--- src/rtl/riscv_pkg.sv ---
// Shared encodings for the RISC-V controllers: opcodes, datapath selects,
// ALU control codes and the multi-cycle sequencer state set.
`timescale 1ns/1ps
package riscv_pkg;

    localparam logic [6:0] OP_LOAD  = 7'b0000011;
    localparam logic [6:0] OP_STORE = 7'b0100011;
    localparam logic [6:0] OP_RTYPE = 7'b0110011;
    localparam logic [6:0] OP_ITYPE = 7'b0010011;
    localparam logic [6:0] OP_BEQ   = 7'b1100011;
    localparam logic [6:0] OP_JAL   = 7'b1101111;
    localparam logic [6:0] OP_LUI   = 7'b0110111;

    localparam logic [3:0] ALU_ADD = 4'b0010;
    localparam logic [3:0] ALU_SUB = 4'b0110;
    localparam logic [3:0] ALU_AND = 4'b1110;
    localparam logic [3:0] ALU_OR  = 4'b0001;

    localparam logic [2:0] EXT_I = 3'b000;
    localparam logic [2:0] EXT_S = 3'b001;
    localparam logic [2:0] EXT_B = 3'b010;
    localparam logic [2:0] EXT_J = 3'b011;
    localparam logic [2:0] EXT_U = 3'b100;

    localparam logic [1:0] RES_ALUOUT = 2'b00;
    localparam logic [1:0] RES_DATA   = 2'b01;
    localparam logic [1:0] RES_ALU    = 2'b10;
    localparam logic [1:0] RES_IMM    = 2'b11;

    localparam logic [1:0] SRCA_PC    = 2'b00;
    localparam logic [1:0] SRCA_OLDPC = 2'b01;
    localparam logic [1:0] SRCA_RD1   = 2'b10;

    localparam logic [1:0] SRCB_RD2  = 2'b00;
    localparam logic [1:0] SRCB_IMM  = 2'b01;
    localparam logic [1:0] SRCB_FOUR = 2'b10;

    typedef enum logic [3:0] {
        S_FETCH,
        S_DECODE,
        S_MEMADR,
        S_MEMREAD,
        S_MEMWB,
        S_MEMWRITE,
        S_EXECR,
        S_EXECI,
        S_ALUWB,
        S_BEQ,
        S_JAL,
        S_LUI,
        S_HALT
    } state_e;

endpackage

--- src/rtl/alu_decoder.sv ---
// Combinational ALU operation decode from funct3/funct7_5; funct7_5 only
// selects SUB for register-register instructions.
`timescale 1ns/1ps
module alu_decoder
    import riscv_pkg::*;
(
    input  logic [2:0] funct3,
    input  logic       funct7_5,
    input  logic       is_rtype,
    output logic [3:0] alu_control
);

    always_comb begin
        alu_control = ALU_ADD;
        case (funct3)
            3'b000:  alu_control = (is_rtype && funct7_5) ? ALU_SUB : ALU_ADD;
            3'b111:  alu_control = ALU_AND;
            3'b110:  alu_control = ALU_OR;
            default: alu_control = ALU_ADD;
        endcase
    end

endmodule

--- src/rtl/multicycle_controller.sv ---
// Multi-cycle RISC-V sequencer with ready-based memory handshake and a
// memory-wait watchdog. Optional ILLEGAL_TRAP_EN halts on unknown opcodes.
`timescale 1ns/1ps
module multicycle_controller
    import riscv_pkg::*;
#(
    parameter int unsigned MAX_WAIT = 15,
    parameter int unsigned WAIT_W   = 8
) (
    input  logic       clk,
    input  logic       rst_n,
    input  logic [6:0] opcode,
    input  logic [2:0] funct3,
    input  logic       funct7_5,
    input  logic       zero,
    input  logic       mem_ready,
    output logic       mem_req,
    output logic       mem_we,
    output logic       sel_adr,
    output logic       ir_we,
    output logic       pc_we,
    output logic       rf_we,
    output logic [1:0] sel_alu_src_a,
    output logic [1:0] sel_alu_src_b,
    output logic [1:0] sel_result,
    output logic [3:0] alu_control,
    output logic [2:0] sel_ext,
    output logic       retire,
    output logic       mem_err
`ifdef ILLEGAL_TRAP_EN
    ,
    output logic       illegal_instr
`endif
);

    state_e            state, state_next;
    logic [WAIT_W-1:0] wait_cnt;
    logic [3:0]        dec_alu;
    logic              is_rtype;
    logic              wd_trip;

    assign is_rtype = (state == S_EXECR);

    // Derived from state rather than mem_req to keep next-state logic acyclic.
    assign wd_trip = (state == S_FETCH || state == S_MEMREAD || state == S_MEMWRITE)
                     && !mem_ready && (wait_cnt == WAIT_W'(MAX_WAIT));

    alu_decoder u_alu_decoder (
        .funct3      (funct3),
        .funct7_5    (funct7_5),
        .is_rtype    (is_rtype),
        .alu_control (dec_alu)
    );

    always_ff @(posedge clk or negedge rst_n) begin
        if (!rst_n) state <= S_FETCH;
        else        state <= state_next;
    end

    always_ff @(posedge clk or negedge rst_n) begin
        if (!rst_n)                   wait_cnt <= '0;
        else if (mem_req && !mem_ready) wait_cnt <= wait_cnt + 1'b1;
        else                          wait_cnt <= '0;
    end

    always_ff @(posedge clk or negedge rst_n) begin
        if (!rst_n)       mem_err <= 1'b0;
        else if (wd_trip) mem_err <= 1'b1;
    end

`ifdef ILLEGAL_TRAP_EN
    // DECODE reaches HALT only through an unknown opcode.
    always_ff @(posedge clk or negedge rst_n) begin
        if (!rst_n)                                         illegal_instr <= 1'b0;
        else if (state == S_DECODE && state_next == S_HALT) illegal_instr <= 1'b1;
    end
`endif

    // Outputs are forced low while reset is held, even though state reads FETCH.
    always_comb begin
        state_next    = state;
        mem_req       = 1'b0;
        mem_we        = 1'b0;
        sel_adr       = 1'b0;
        ir_we         = 1'b0;
        pc_we         = 1'b0;
        rf_we         = 1'b0;
        sel_alu_src_a = '0;
        sel_alu_src_b = '0;
        sel_result    = '0;
        alu_control   = '0;
        sel_ext       = '0;
        retire        = 1'b0;
        if (rst_n) begin
            case (state)
                S_FETCH: begin
                    mem_req       = 1'b1;
                    sel_alu_src_a = SRCA_PC;
                    sel_alu_src_b = SRCB_FOUR;
                    alu_control   = ALU_ADD;
                    sel_result    = RES_ALU;
                    if (mem_ready) begin
                        ir_we      = 1'b1;
                        pc_we      = 1'b1;
                        state_next = S_DECODE;
                    end
                end
                S_DECODE: begin
                    sel_alu_src_a = SRCA_OLDPC;
                    sel_alu_src_b = SRCB_IMM;
                    alu_control   = ALU_ADD;
                    case (opcode)
                        OP_LOAD:  state_next = S_MEMADR;
                        OP_STORE: begin sel_ext = EXT_S; state_next = S_MEMADR; end
                        OP_RTYPE: state_next = S_EXECR;
                        OP_ITYPE: state_next = S_EXECI;
                        OP_BEQ:   begin sel_ext = EXT_B; state_next = S_BEQ; end
                        OP_JAL:   begin sel_ext = EXT_J; state_next = S_JAL; end
                        OP_LUI:   begin sel_ext = EXT_U; state_next = S_LUI; end
`ifdef ILLEGAL_TRAP_EN
                        default:  state_next = S_HALT;
`else
                        default:  begin retire = 1'b1; state_next = S_FETCH; end
`endif
                    endcase
                end
                S_MEMADR: begin
                    sel_alu_src_a = SRCA_RD1;
                    sel_alu_src_b = SRCB_IMM;
                    alu_control   = ALU_ADD;
                    if (opcode == OP_STORE) begin
                        sel_ext    = EXT_S;
                        state_next = S_MEMWRITE;
                    end else begin
                        sel_ext    = EXT_I;
                        state_next = S_MEMREAD;
                    end
                end
                S_MEMREAD: begin
                    mem_req    = 1'b1;
                    sel_adr    = 1'b1;
                    sel_result = RES_ALUOUT;
                    if (mem_ready) state_next = S_MEMWB;
                end
                S_MEMWB: begin
                    sel_result = RES_DATA;
                    rf_we      = 1'b1;
                    retire     = 1'b1;
                    state_next = S_FETCH;
                end
                S_MEMWRITE: begin
                    mem_req    = 1'b1;
                    mem_we     = 1'b1;
                    sel_adr    = 1'b1;
                    sel_result = RES_ALUOUT;
                    if (mem_ready) begin
                        retire     = 1'b1;
                        state_next = S_FETCH;
                    end
                end
                S_EXECR: begin
                    sel_alu_src_a = SRCA_RD1;
                    sel_alu_src_b = SRCB_RD2;
                    alu_control   = dec_alu;
                    state_next    = S_ALUWB;
                end
                S_EXECI: begin
                    sel_alu_src_a = SRCA_RD1;
                    sel_alu_src_b = SRCB_IMM;
                    sel_ext       = EXT_I;
                    alu_control   = dec_alu;
                    state_next    = S_ALUWB;
                end
                S_ALUWB: begin
                    sel_result = RES_ALUOUT;
                    rf_we      = 1'b1;
                    retire     = 1'b1;
                    state_next = S_FETCH;
                end
                S_BEQ: begin
                    sel_alu_src_a = SRCA_RD1;
                    sel_alu_src_b = SRCB_RD2;
                    alu_control   = ALU_SUB;
                    sel_result    = RES_ALUOUT;
                    pc_we         = zero;
                    retire        = 1'b1;
                    state_next    = S_FETCH;
                end
                S_JAL: begin
                    sel_alu_src_a = SRCA_OLDPC;
                    sel_alu_src_b = SRCB_FOUR;
                    alu_control   = ALU_ADD;
                    sel_result    = RES_ALUOUT;
                    pc_we         = 1'b1;
                    sel_ext       = EXT_J;
                    state_next    = S_ALUWB;
                end
                S_LUI: begin
                    sel_ext    = EXT_U;
                    sel_result = RES_IMM;
                    rf_we      = 1'b1;
                    retire     = 1'b1;
                    state_next = S_FETCH;
                end
                S_HALT:  state_next = S_HALT;
                default: state_next = S_FETCH;
            endcase
            if (wd_trip) state_next = S_HALT;
        end
    end

endmodule

--- config.mk ---
export PLATFORM = asap7
export DESIGN_NAME = multicycle_controller
export DESIGN_NICKNAME = d
export VERILOG_FILES = /design/src/rtl/riscv_pkg.sv /design/src/rtl/alu_decoder.sv /design/src/rtl/multicycle_controller.sv
export SDC_FILE = /design/constraint.sdc
export NUM_CORES = 1
export LEC_CHECK = 0
export BUFFER_PORTS_ARGS = -buffer_cell BUFx2_ASAP7_75t_R
export CAP_MARGIN = 15
export CORE_MARGIN = 1
export CORE_UTILIZATION = 55
export CORNER = TC
export DETAILED_ROUTE_END_ITERATION = 12
export PLACE_DENSITY = 0.86
export SLEW_MARGIN = 25
export SYNTH_ARGS = -nofsm -noshare
export SYNTH_HDL_FRONTEND = slang
export SYNTH_HIERARCHICAL = 1
export SYNTH_MINIMUM_KEEP_SIZE = 0
export SYNTH_SLANG_ARGS = --single-unit
--- constraint.sdc ---
# times in ps, capacitances in fF
create_clock -name clk -period 325 [get_ports clk]
set_clock_uncertainty 5 [all_clocks]
set_input_delay 16.25 -clock clk [delete_from_list [all_inputs] [get_ports clk]]
set_output_delay 16.25 -clock clk [all_outputs]
set_load 2 [all_outputs]
==> insert_results.sql, run 1 <==
INSERT INTO impl_metrics (metric_group, metric, value, unit) VALUES
('pwr', 'cellLeakagePower', '21.5', 'nW'),
('global_routing', 'grt_pass1_vias', '1570', ''),
('sta', 'finalCritPeriodShare', '0.960', ''),
('run', 'maxCapViolations', '0', ''),
('route', 'count_of_antenna_violating_nets_left_after_detailed_routing', '0', ''),
('sta', 'setup_viol_count_final', '0', ''),
('worst_setup_path', 'worstSetupStartpoint', 'state[0]', ''),
('pwr', 'share_comb_of_total_power', '0.776', ''),
('clock_network', 'cts_max_level', '1', ''),
('worst_setup_path', 'crit_top_cell', 'AND2x2_ASAP7_75t_R', ''),
('worst_setup_path', 'worst-r2r-setup-slack', '34', 'ps'),
('placed_design', 'port-buffer-count', '35', ''),
('clock_network', 'clockRootBuffer', 'BUFx2_ASAP7_75t_R', ''),
('die', 'dieArea', '66.4', 'sq um'),
('synthesis', 'syn_area_per_cell', '0.122', 'sq um'),
('final_layout', 'drive_above_1_share', '0.467', ''),
('placed_design', 'dpl_cell_area', '24.6', 'sq um'),
('die', 'rows', '22', ''),
('die', 'core_area', '36.2', 'sq um'),
('final_layout', 'layout.cells.most_common', 'BUFx2_ASAP7_75t_R', ''),
('run_status', 'run_status', 'complete, no violations', ''),
('placed_design', 'dp_hpwl', '332', 'um'),
('sta', 'rsz0062_at_grt', 'no', ''),
('worst_setup_path', 'cp_num_cells', '8', ''),
('sta', 'hold_viol_final', '0', ''),
('route', 'drt-wirelength-per-cell', '1.60', 'um'),
('hold_path', 'min_path_type', 'input port to asynchronous set/reset pin', ''),
('global_routing', 'groute.usage.overall', '0.0768', ''),
('die', 'die-width', '8.15', 'um'),
('final_layout', 'post_layout_nonfiller_instances', '271', ''),
('worst_setup_path', 'worst_r2r_path_depth', '6', ''),
('clock_network', 'maximum_clock_path_buffer_count', '2', ''),
('worst_setup_path', 'setup.worst_path.end_class', 'output pin', ''),
('worst_setup_path', 'worst_setup_path_endpoint', 'alu_control[2]', ''),
('placed_design', 'dp_slack', '37.8', 'ps'),
('route', 'detail_route.vias_per_cell', '6.72', ''),
('worst_setup_path', 'critical-path-slowest-cell', 'DFFASRHQNx1_ASAP7_75t_R', ''),
('pwr', 'vdd_ir_drop_max', '3610', 'uV'),
('sta', 'setup-tns-final', '0', 'ps'),
('worst_setup_path', 'critPathMaxStageDelay', '71', 'ps'),
('sta', 'max_slew_margin', '0.594', ''),
('placed_design', 'placed_cells_incl_taps', '255', ''),
('clock_network', 'cts_num_sinks', '13', ''),
('clock_network', 'clkLatencyLatePin', '41', 'ps'),
('route', 'route.detailed.drc', '0', ''),
('global_routing', 'first_pass_grt_wire_length', '699', 'um'),
('worst_setup_path', 'crit-reg2reg-capture', 'wait_cnt[3]', ''),
('worst_setup_path', 'critical_path_buf_inv_count', '2', ''),
('pwr', 'intPower', '198', 'uW'),
('worst_setup_path', 'crit_chain', 'BUFx6f -> AND2x2 -> AND2x2 -> AND2x2 -> AO31x2 -> AND3x1 -> OA21x2 -> BUFx2', ''),
('sta', 'finalCriticalPeriod', '312', 'ps'),
('worst_setup_path', 'worst_r2r_startpoint', 'state[2]', ''),
('synthesis', 'yosys_warnings', '33', ''),
('final_layout', 'diodes', '0', ''),
('worst_setup_path', 'crit_path_max_fanout', '8', ''),
('synthesis', 'post_synth_inst_count', '170', ''),
('route', 'vias', '1821', ''),
('sta', 'fmax', '3200', 'MHz'),
('synthesis', 'ys_ff_latch', '13', ''),
('route', 'drt_first_pass_iters', '4', ''),
('route', 'finalWirelength', '434', 'um'),
('worst_setup_path', 'category_of_cells_accounting_for_the_largest_share_of_critical_path_delay', 'simple AND/OR/NAND/NOR gates', ''),
('sta', 'timing_worst_slew_pin_value', '130', 'ps'),
('synthesis', 'synth_seq_area_share', '0.237', ''),
('global_routing', 'largest_net_degree_at_the_start_of_global_routing', '37', ''),
('route', 'initialDrtViolationCount', '70', ''),
('pwr', 'seq_power_share', '0.149', ''),
('worst_setup_path', 'arrival', '291', 'ps'),
('final_layout', 'final_cell_area', '26.0', 'sq um'),
('die', 'start_util', '0.574', ''),
('clock_network', 'tritoncts.num_buffers', '3', '');
==> what timing repair did <==
action / CTS / global route
hold buffers: 1 / 0
cloned: 0 / 0
setup buffers: 5 / 6
gates resized for setup: 1 / 0
setup endpoints to repair: 2 / 2
endpoints found under the hold margin: 13 / 0
==> area by class of cell <==
class,instances,area [sq um],area share
Multi-Input combinational cell,129,14.0,0.540
Sequential cell,13,4.93,0.190
Timing Repair Buffer,53,4.17,0.161
Tap cell,44,1.28,0.0494
Inverter,15,0.685,0.0264
Tie cell,13,0.569,0.0219
Clock buffer,4,0.292,0.0112
==> metrics by stage <==
step / power [mW] / hold WS (ps) / utilization
after floorplan: 0.271 / -9.91 / -
after global placement: 0.302 / 34.6 / 0.679
after detailed placement: 0.305 / 35.2 / 0.679
after CTS: 0.346 / 0.659 / 0.702
after global routing: 0.377 / 1.16 / 0.716
final: 0.364 / 1.49 / 0.716
==> sequential cells by signal, summed over array words and instances (netlist names) <==
| signal | flops |
|---|---|
| wait_cnt | 8 |
| state | 4 |
| mem_err | 1 |
==> per-layer routing <==
metal / track usage / share of wire / wire length [um]
M7: 0 / 0 / 0
M4: 0.0223 / 0.10 / 44
M2: 0.175 / 0.35 / 154
M6: 0 / 0 / 0
M5: 0.0240 / 0.037 / 16
M3: 0.153 / 0.50 / 219
==> how the worst min path moves through the flow <==
stage                        endpoint  cells past startpoint
after detailed placement  wait_cnt[7]                      1
after CTS                 wait_cnt[0]                      3
final                     wait_cnt[7]                      2
after global placement    wait_cnt[3]                      1
after global routing      wait_cnt[0]                      3
after floorplan               mem_err                      0
==> power groups by stage <==
| stage | Combinational [mW] | Clock, mW | Sequential, mW |
|---|---|---|---|
| final | 0.282 | 0.0274 | 0.0542 |
| after detailed placement | 0.243 | 0 | 0.0622 |
| after floorplan | 0.220 | 0 | 0.0513 |
| after CTS | 0.263 | 0.0281 | 0.0547 |
| after global placement | 0.240 | 0 | 0.0617 |
| after global routing | 0.293 | 0.0296 | 0.0549 |
==> Yosys cell counts, types with 2 or more instances <==
library cell / instances / area share
NAND3x1_ASAP7_75t_R: 3 / 0.023
AND3x4_ASAP7_75t_R: 6 / 0.059
BUFx6f_ASAP7_75t_R: 3 / 0.021
BUFx3_ASAP7_75t_R: 2 / 0.0084
AND3x1_ASAP7_75t_R: 20 / 0.084
OR4x1_ASAP7_75t_R: 4 / 0.020
AND4x1_ASAP7_75t_R: 7 / 0.034
NAND2x1_ASAP7_75t_R: 17 / 0.072
OA21x2_ASAP7_75t_R: 12 / 0.059
OAI21x1_ASAP7_75t_R: 2 / 0.011
OR2x2_ASAP7_75t_R: 3 / 0.013
AOI211x1_ASAP7_75t_R: 2 / 0.017
AO31x2_ASAP7_75t_R: 2 / 0.022
BUFx2_ASAP7_75t_R: 7 / 0.025
OR3x1_ASAP7_75t_R: 6 / 0.025
AOI21x1_ASAP7_75t_R: 3 / 0.017
OR5x1_ASAP7_75t_R: 3 / 0.017
AND2x2_ASAP7_75t_R: 11 / 0.046
INVx1_ASAP7_75t_R: 14 / 0.029
OA211x2_ASAP7_75t_R: 7 / 0.039
XOR2x2_ASAP7_75t_R: 2 / 0.015
DFFASRHQNx1_ASAP7_75t_R: 13 / 0.24
NOR2x1_ASAP7_75t_R: 5 / 0.021
AO21x1_ASAP7_75t_R: 5 / 0.021
==> cells by family after synthesis <==
| group | after synthesis | share of synthesized area |
|---|---|---|
| buf+inv | 27 | 0.0863 |
| xor+xnor | 3 | 0.0238 |
| simple gates | 87 | 0.426 |
| other cells | 1 | 0.00210 |
| compound gates | 39 | 0.224 |
| flops | 13 | 0.237 |
Note: power is estimated with default switching activity, not from simulation.
==> run 2: changes to the inputs <==
CORE_UTILIZATION = 50   (was 55)
PLACE_DENSITY = 0.82   (was 0.86)
clock period = 280 ps   (was 325 ps; I/O delays follow)
==> insert_results.sql, run 2 (same netlist as run 1, synthesis figures left out) <==
INSERT INTO impl_metrics (metric_group, metric, value, unit) VALUES
('clock_network', 'cts_num_sinks', '13', ''),
('die', 'floorplan.die.height', '8.45', 'um'),
('sta', 'rsz0062_at_grt', 'yes', ''),
('worst_setup_path', 'worst_r2r_path_depth', '8', ''),
('global_routing', 'grt_pass1_vias', '1668', ''),
('final_layout', 'drive_above_1_share', '0.514', ''),
('route', 'count_of_antenna_violating_nets_left_after_detailed_routing', '0', ''),
('final_layout', 'biggestRegsByFlops', 'wait_cnt (8), state (4), mem_err (1)', ''),
('hold_path', 'holdCritStartpoint', 'mem_ready', ''),
('run_status', 'violations_in_the_final_reports', 'negative setup slack', ''),
('clock_network', 'clockRootBuffer', 'BUFx2_ASAP7_75t_R', ''),
('worst_setup_path', 'crit_chain', 'BUFx6f -> INVx3 -> AND2x4 -> AND2x4 -> AND2x4 -> AO31x2 -> AND3x1 -> OA21x2 -> BUFx3', ''),
('pwr', 'power_per_cell_area', '17000', 'nW/um^2'),
('final_layout', 'layout.cells.most_common', 'BUFx2_ASAP7_75t_R', ''),
('placed_design', 'port-buffer-count', '35', ''),
('global_routing', 'first_pass_grt_wire_length', '729', 'um'),
('sta', 'final.setup.worst_slack', '-13.5', 'ps'),
('route', 'route.detailed.drc', '0', ''),
('pwr', 'cellLeakagePower', '25.9', 'nW'),
('route', 'finalWirelength', '453', 'um'),
('route', 'detail_route.vias_per_cell', '6.41', ''),
('worst_setup_path', 'arrival', '275', 'ps'),
('final_layout', 'area.growth.synth_to_final', '36.3', '%'),
('clock_network', 'maximum_clock_path_buffer_count', '2', ''),
('worst_setup_path', 'crit-reg2reg-capture', 'state[0]', ''),
('clock_network', 'tritoncts', 'built', ''),
('route', 'drt-wirelength-per-cell', '1.57', 'um'),
('placed_design', 'placed_cells_incl_taps', '268', ''),
('worst_setup_path', 'crit_top_cell', 'AND2x4_ASAP7_75t_R', ''),
('clock_network', 'clkLatencyLatePin', '41', 'ps'),
('clock_network', 'tritoncts.num_buffers', '3', ''),
('clock_network', 'cts.reportedPaths.clkPinSlew', '24', 'ps'),
('worst_setup_path', 'cp.required', '261', 'ps'),
('final_layout', 'largest_register_ff_count', '8', ''),
('worst_setup_path', 'critPathMaxStageDelay', '63', 'ps'),
('final_layout', 'final_nets', '259', ''),
('die', 'core_area', '39.6', 'sq um'),
('worst_setup_path', 'crit_path_start_kind', 'register', ''),
('final_layout', 'fillcell_total', '209', ''),
('die', 'start_util', '0.525', ''),
('die', 'die-width', '8.45', 'um'),
('final_layout', 'top_register', 'wait_cnt', ''),
('pwr', 'vdd_ir_drop_max', '6090', 'uV'),
('route', 'vias', '1853', ''),
('die', 'top_level_pins', '36', ''),
('global_routing', 'largest_net_degree_at_the_start_of_global_routing', '16', ''),
('clock_network', 'cts_max_level', '1', ''),
('sta', 'timing_worst_slew_pin_value', '60.3', 'ps'),
('hold_path', 'hold-path-endpoint', 'wait_cnt[0]', ''),
('sta', 'setup_viol_count_final', '16', ''),
('global_routing', 'groute.usage.overall', '0.0787', ''),
('placed_design', 'dp_slack', '13.7', 'ps'),
('sta', 'finalCriticalPeriod', '294', 'ps'),
('route', 'initialDrtViolationCount', '61', ''),
('die', 'dieArea', '71.4', 'sq um'),
('worst_setup_path', 'worst-setup-path-type', 'register to output pin', ''),
('sta', 'fmax', '3410', 'MHz'),
('sta', 'hold_viol_final', '0', ''),
('sta', 'finalMaxSlewViolations', '0', ''),
('worst_setup_path', 'setup.worst_path.end_class', 'output pin', ''),
('sta', 'final_hold_slack', '14.3', 'ps'),
('worst_setup_path', 'worst-r2r-setup-slack', '-5', 'ps'),
('placed_design', 'dpl_cell_area', '25.7', 'sq um'),
('sta', 'finalCritPeriodShare', '1.05', ''),
('route', 'drt_first_pass_iters', '3', ''),
('placed_design', 'dp_hpwl', '332', 'um'),
('final_layout', 'post_layout_nonfiller_instances', '289', ''),
('worst_setup_path', 'worst_r2r_startpoint', 'state[2]', ''),
('global_routing', 'overflow', '0', ''),
('die', 'rows', '23', ''),
('hold_path', 'min_path_cells', '4', ''),
('final_layout', 'final_cell_area', '28.3', 'sq um'),
('placed_design', 'finalWeightedCongestion', '0.502', ''),
('final_layout', 'most-common-layout-cells', '38 x BUFx2_ASAP7_75t_R, 25 x BUFx3_ASAP7_75t_R, 19 x AND3x1_ASAP7_75t_R, 17 x NAND2x1_ASAP7_75t_R', ''),
('worst_setup_path', 'crit_path_max_fanout', '5', ''),
('worst_setup_path', 'critical-path-slowest-cell', 'DFFASRHQNx1_ASAP7_75t_R', ''),
('run_status', 'run_status', 'finished, violations left', ''),
('hold_path', 'min_path_type', 'input port to register', ''),
('run', 'maxCapViolations', '0', ''),
('final_layout', 'diodes', '0', ''),
('sta', 'max_slew_margin', '0.812', '');
[run 2: cell count changes in the layout (fill, tap and decap cells not counted), moves of 2 or more]
cell                before  now
BUFx2_ASAP7_75t_R       40   38
BUFx3_ASAP7_75t_R       16   25
AND2x4_ASAP7_75t_R       1    7
BUFx6f_ASAP7_75t_R       1    9
AND2x2_ASAP7_75t_R      11    5
[run 2: worst max-delay path by stage]
stage | start | endpoint | slack [ps]
2_1_floorplan | wait_cnt[0] | wait_cnt[7] | 9
4_1_cts | state[2] | alu_control[2] | -14
3_5_place_dp | state[2] | alu_control[2] | 14
3_3_place_gp | state[2] | alu_control[2] | 17
6_report | state[2] | alu_control[2] | -14
5_1_grt | state[2] | alu_control[2] | -21
[run 2: worst max-delay path: cells and delay by family (launching register included)]
kind,cells,cell delay [ps]
flops,1,63
compound gates,2,41
buf+inv,3,52
simple gates,4,76
[run 2: metal layers]
layer | vias to the layer above | GRT usage | routed length, um
M1 | 740 | - | -
M2 | 978 | 0.179 | 171
M3 | 116 | 0.162 | 226
M4 | 19 | 0.0156 | 41
M5 | 0 | 0.0265 | 14
M6 | 0 | 0 | 0
M7 | - | 0 | 0
[run 2: stage by stage]
stage / setup TNS (ps) / utilization / power [mW]
finish: -98.0 / 0.716 / 0.483
global route: -219 / 0.716 / 0.498
CTS: -74.4 / 0.702 / 0.463
detailed placement: 0 / 0.649 / 0.375
global placement: 0 / 0.649 / 0.375
floorplan: 0 / - / 0.315
[run 2: cell type report]
| class | count | area [sq um] | area share |
|---|---|---|---|
| Multi-Input combinational cell | 129 | 14.4 | 0.508 |
| Timing Repair Buffer | 69 | 6.09 | 0.215 |
| Sequential cell | 13 | 4.93 | 0.174 |
| Tap cell | 46 | 1.34 | 0.0473 |
| Inverter | 15 | 0.714 | 0.0252 |
| Tie cell | 13 | 0.569 | 0.0201 |
| Clock buffer | 4 | 0.292 | 0.0103 |
[run 2: what timing repair did]
| action | CTS | global route |
|---|---|---|
| setup buffers | 11 | 3 |
| setup endpoints to repair | 12 | 21 |
| resized for setup | 15 | 7 |
| hold endpoints to repair | 10 | 0 |
| hold buffers | 3 | 0 |
| pin swaps | 5 | 6 |
| cloned | 0 | 0 |
[run 2: where the power goes]
part	internal (mW)	switching, mW	total (mW)
clock	0.0145	0.0175	0.0320
sequential	0.0515	0.00889	0.0604
combinational	0.207	0.183	0.390
==> run 3: changes to the inputs <==
PLACE_DENSITY = 0.84   (was 0.82)
TNS_END_PERCENT = 100   (was not set)
==> insert_results.sql, run 3 (same netlist as run 1, synthesis figures left out) <==
INSERT INTO impl_metrics (metric_group, metric, value, unit) VALUES
('global_routing', 'largest_net_degree_at_the_start_of_global_routing', '27', ''),
('global_routing', 'grt_pass1_vias', '1770', ''),
('sta', 'hold_viol_final', '0', ''),
('route', 'count_of_antenna_violating_nets_left_after_detailed_routing', '0', ''),
('die', 'top_level_pins', '36', ''),
('worst_setup_path', 'setup.worst_path.end_class', 'output pin', ''),
('final_layout', 'layout.cells.most_common', 'BUFx2_ASAP7_75t_R', ''),
('route', 'drt-wirelength-per-cell', '1.71', 'um'),
('final_layout', 'area.growth.synth_to_final', '39.7', '%'),
('run_status', 'run_status', 'finished, violations left', ''),
('global_routing', 'busiest_layer', 'M2', ''),
('pwr', 'intPower', '297', 'uW'),
('pwr', 'seq_power_share', '0.112', ''),
('route', 'route.detailed.drc', '0', ''),
('final_layout', 'utilization', '0.734', ''),
('global_routing', 'groute.layer.m4.usage', '0.0174', ''),
('pwr', 'cellLeakagePower', '26.7', 'nW'),
('route', 'finalWirelength', '508', 'um'),
('route', 'vias', '1918', ''),
('hold_path', 'min_path_type', 'input port to register', ''),
('clock_network', 'clockRootBuffer', 'BUFx2_ASAP7_75t_R', ''),
('clock_network', 'cts_num_sinks', '13', ''),
('pwr', 'sw_frac_of_total', '0.430', ''),
('pwr', 'power_per_cell_area', '17900', 'nW/um^2'),
('worst_setup_path', 'worst_r2r_startpoint', 'state[1]', ''),
('clock_network', 'maximum_clock_path_buffer_count', '2', ''),
('pwr', 'share_comb_of_total_power', '0.826', ''),
('sta', 'finalCritPeriodShare', '1.06', ''),
('worst_setup_path', 'crit-reg2reg-capture', 'state[2]', ''),
('final_layout', 'drive_above_1_share', '0.538', ''),
('global_routing', 'overflow', '0', ''),
('route', 'initialDrtViolationCount', '69', ''),
('sta', 'setup_viol_count_final', '9', ''),
('hold_path', 'holdCritStartpoint', 'mem_ready', ''),
('die', 'start_util', '0.525', ''),
('sta', 'fmax', '3380', 'MHz'),
('final_layout', 'diodes', '0', ''),
('global_routing', 'first_pass_grt_wire_length', '760', 'um'),
('worst_setup_path', 'cp.required', '261', 'ps'),
('worst_setup_path', 'crit_path_max_fanout', '12', ''),
('placed_design', 'dp_slack', '13.3', 'ps'),
('worst_setup_path', 'arrival', '277', 'ps'),
('placed_design', 'dp_hpwl', '330', 'um'),
('global_routing', 'gr-usage-m2', '0.180', ''),
('sta', 'timing_worst_slew_pin_value', '53.1', 'ps'),
('global_routing', 'globalRoutem3Util', '0.177', ''),
('die', 'floorplan.die.height', '8.45', 'um'),
('worst_setup_path', 'worst-setup-path-type', 'register to output pin', ''),
('die', 'rows', '23', ''),
('run', 'maxCapViolations', '0', ''),
('worst_setup_path', 'worst_r2r_path_depth', '8', ''),
('clock_network', 'tritoncts.num_buffers', '3', ''),
('pwr', 'share_clk_of_total_power', '0.063', ''),
('sta', 'max_slew_margin', '0.834', ''),
('run_status', 'violations_in_the_final_reports', 'negative setup slack', ''),
('final_layout', 'top_register', 'wait_cnt', ''),
('sta', 'finalCriticalPeriod', '296', 'ps'),
('pwr', 'power.switching', '224', 'uW'),
('hold_path', 'hold-path-endpoint', 'wait_cnt[1]', ''),
('route', 'drt_first_pass_iters', '3', ''),
('final_layout', 'most-common-layout-cells', '40 x BUFx2_ASAP7_75t_R, 31 x BUFx3_ASAP7_75t_R, 19 x AND3x1_ASAP7_75t_R, 16 x NAND2x1_ASAP7_75t_R', ''),
('final_layout', 'largest_register_ff_count', '8', ''),
('route', 'detail_route.vias_per_cell', '6.46', ''),
('final_layout', 'biggestRegsByFlops', 'wait_cnt (8), state (4), mem_err (1)', ''),
('pwr', 'vdd_ir_drop_max', '5280', 'uV'),
('placed_design', 'finalWeightedCongestion', '0.492', ''),
('sta', 'final.setup.worst_slack', '-15.7', 'ps'),
('hold_path', 'min_path_cells', '4', ''),
('sta', 'finalMaxSlewViolations', '0', ''),
('worst_setup_path', 'worst-r2r-setup-slack', '-0.9', 'ps'),
('die', 'die-width', '8.45', 'um'),
('worst_setup_path', 'crit_path_start_kind', 'register', ''),
('global_routing', 'groute.usage.overall', '0.0835', ''),
('clock_network', 'clkLatencyLatePin', '42', 'ps'),
('clock_network', 'cts_max_level', '1', ''),
('clock_network', 'cts.reportedPaths.clkPinSlew', '25', 'ps'),
('clock_network', 'tritoncts', 'built', ''),
('die', 'dieArea', '71.4', 'sq um'),
('placed_design', 'port-buffer-count', '35', ''),
('final_layout', 'final_nets', '267', ''),
('sta', 'rsz0062_at_grt', 'yes', ''),
('die', 'core_area', '39.6', 'sq um');
-- run 3: cell type report --
cell class	count	area (sq um)
inverter	15	0.744
sequential	13	4.93
multi-input combinational	129	14.4
timing repair buffer	77	6.77
tap	46	1.34
tie	13	0.569
fill	168	10.5
clock buffer	4	0.292
-- run 3: timing repair --
action,in CTS,in global routing
setup buffers,16,6
endpoints found under the hold margin,15,1
setup endpoints to repair,13,18
gates resized for setup,16,8
pin swaps,5,2
cloned,0,0
hold buffers,3,1
-- run 3: how the worst max path moves through the flow --
stage | from | end | slack [ps]
after floorplan | wait_cnt[0] | wait_cnt[7] | 9
after global placement | state[2] | alu_control[2] | 17
after detailed placement | state[2] | alu_control[2] | 13
after CTS | state[2] | alu_control[2] | -11
after global routing | state[2] | alu_control[2] | -22
final | state[1] | sel_ext[0] | -16
-- run 3: metal layers --
metal / vias up / routed length [um]
M7: - / 0
M6: 0 / 0
M5: 0 / 23
M4: 25 / 60
M3: 141 / 264
M2: 995 / 159
M1: 757 / -
-- run 3: critical path, stage by stage (launching register included) --
cell and delay [ps]:
DFFASRHQNx1_ASAP7_75t_R 72, BUFx3_ASAP7_75t_R 36, AND3x1_ASAP7_75t_R 33, AND3x1_ASAP7_75t_R 28, OA22x2_ASAP7_75t_R 24, OA21x2_ASAP7_75t_R 19
BUFx2_ASAP7_75t_R 20
-- run 3: power by group through the flow --
stage	Sequential, mW	Clock [mW]	Combinational (mW)
2_1_floorplan	0.0595	0	0.255
3_5_place_dp	0.0688	0	0.304
4_1_cts	0.0575	0.0319	0.385
5_1_grt	0.0584	0.0345	0.442
3_3_place_gp	0.0685	0	0.303
6_report	0.0581	0.0326	0.430
-- run 3: metrics by stage --
| stage | hold WS [ps] | TNS, ps | std cells | instance area [sq um] | power (mW) |
|---|---|---|---|---|---|
| 3_3_place_gp | 12.4 | 0 | 267 | 25.6 | 0.371 |
| 2_1_floorplan | -12.2 | 0 | 182 | 21.3 | 0.315 |
| 6_report | 14.1 | -70.0 | 297 | 29.0 | 0.520 |
| 5_1_grt | 14.9 | -129 | 297 | 29.0 | 0.535 |
| 3_5_place_dp | 12.1 | 0 | 267 | 25.6 | 0.373 |
| 4_1_cts | 0.631 | -27.7 | 290 | 28.1 | 0.475 |
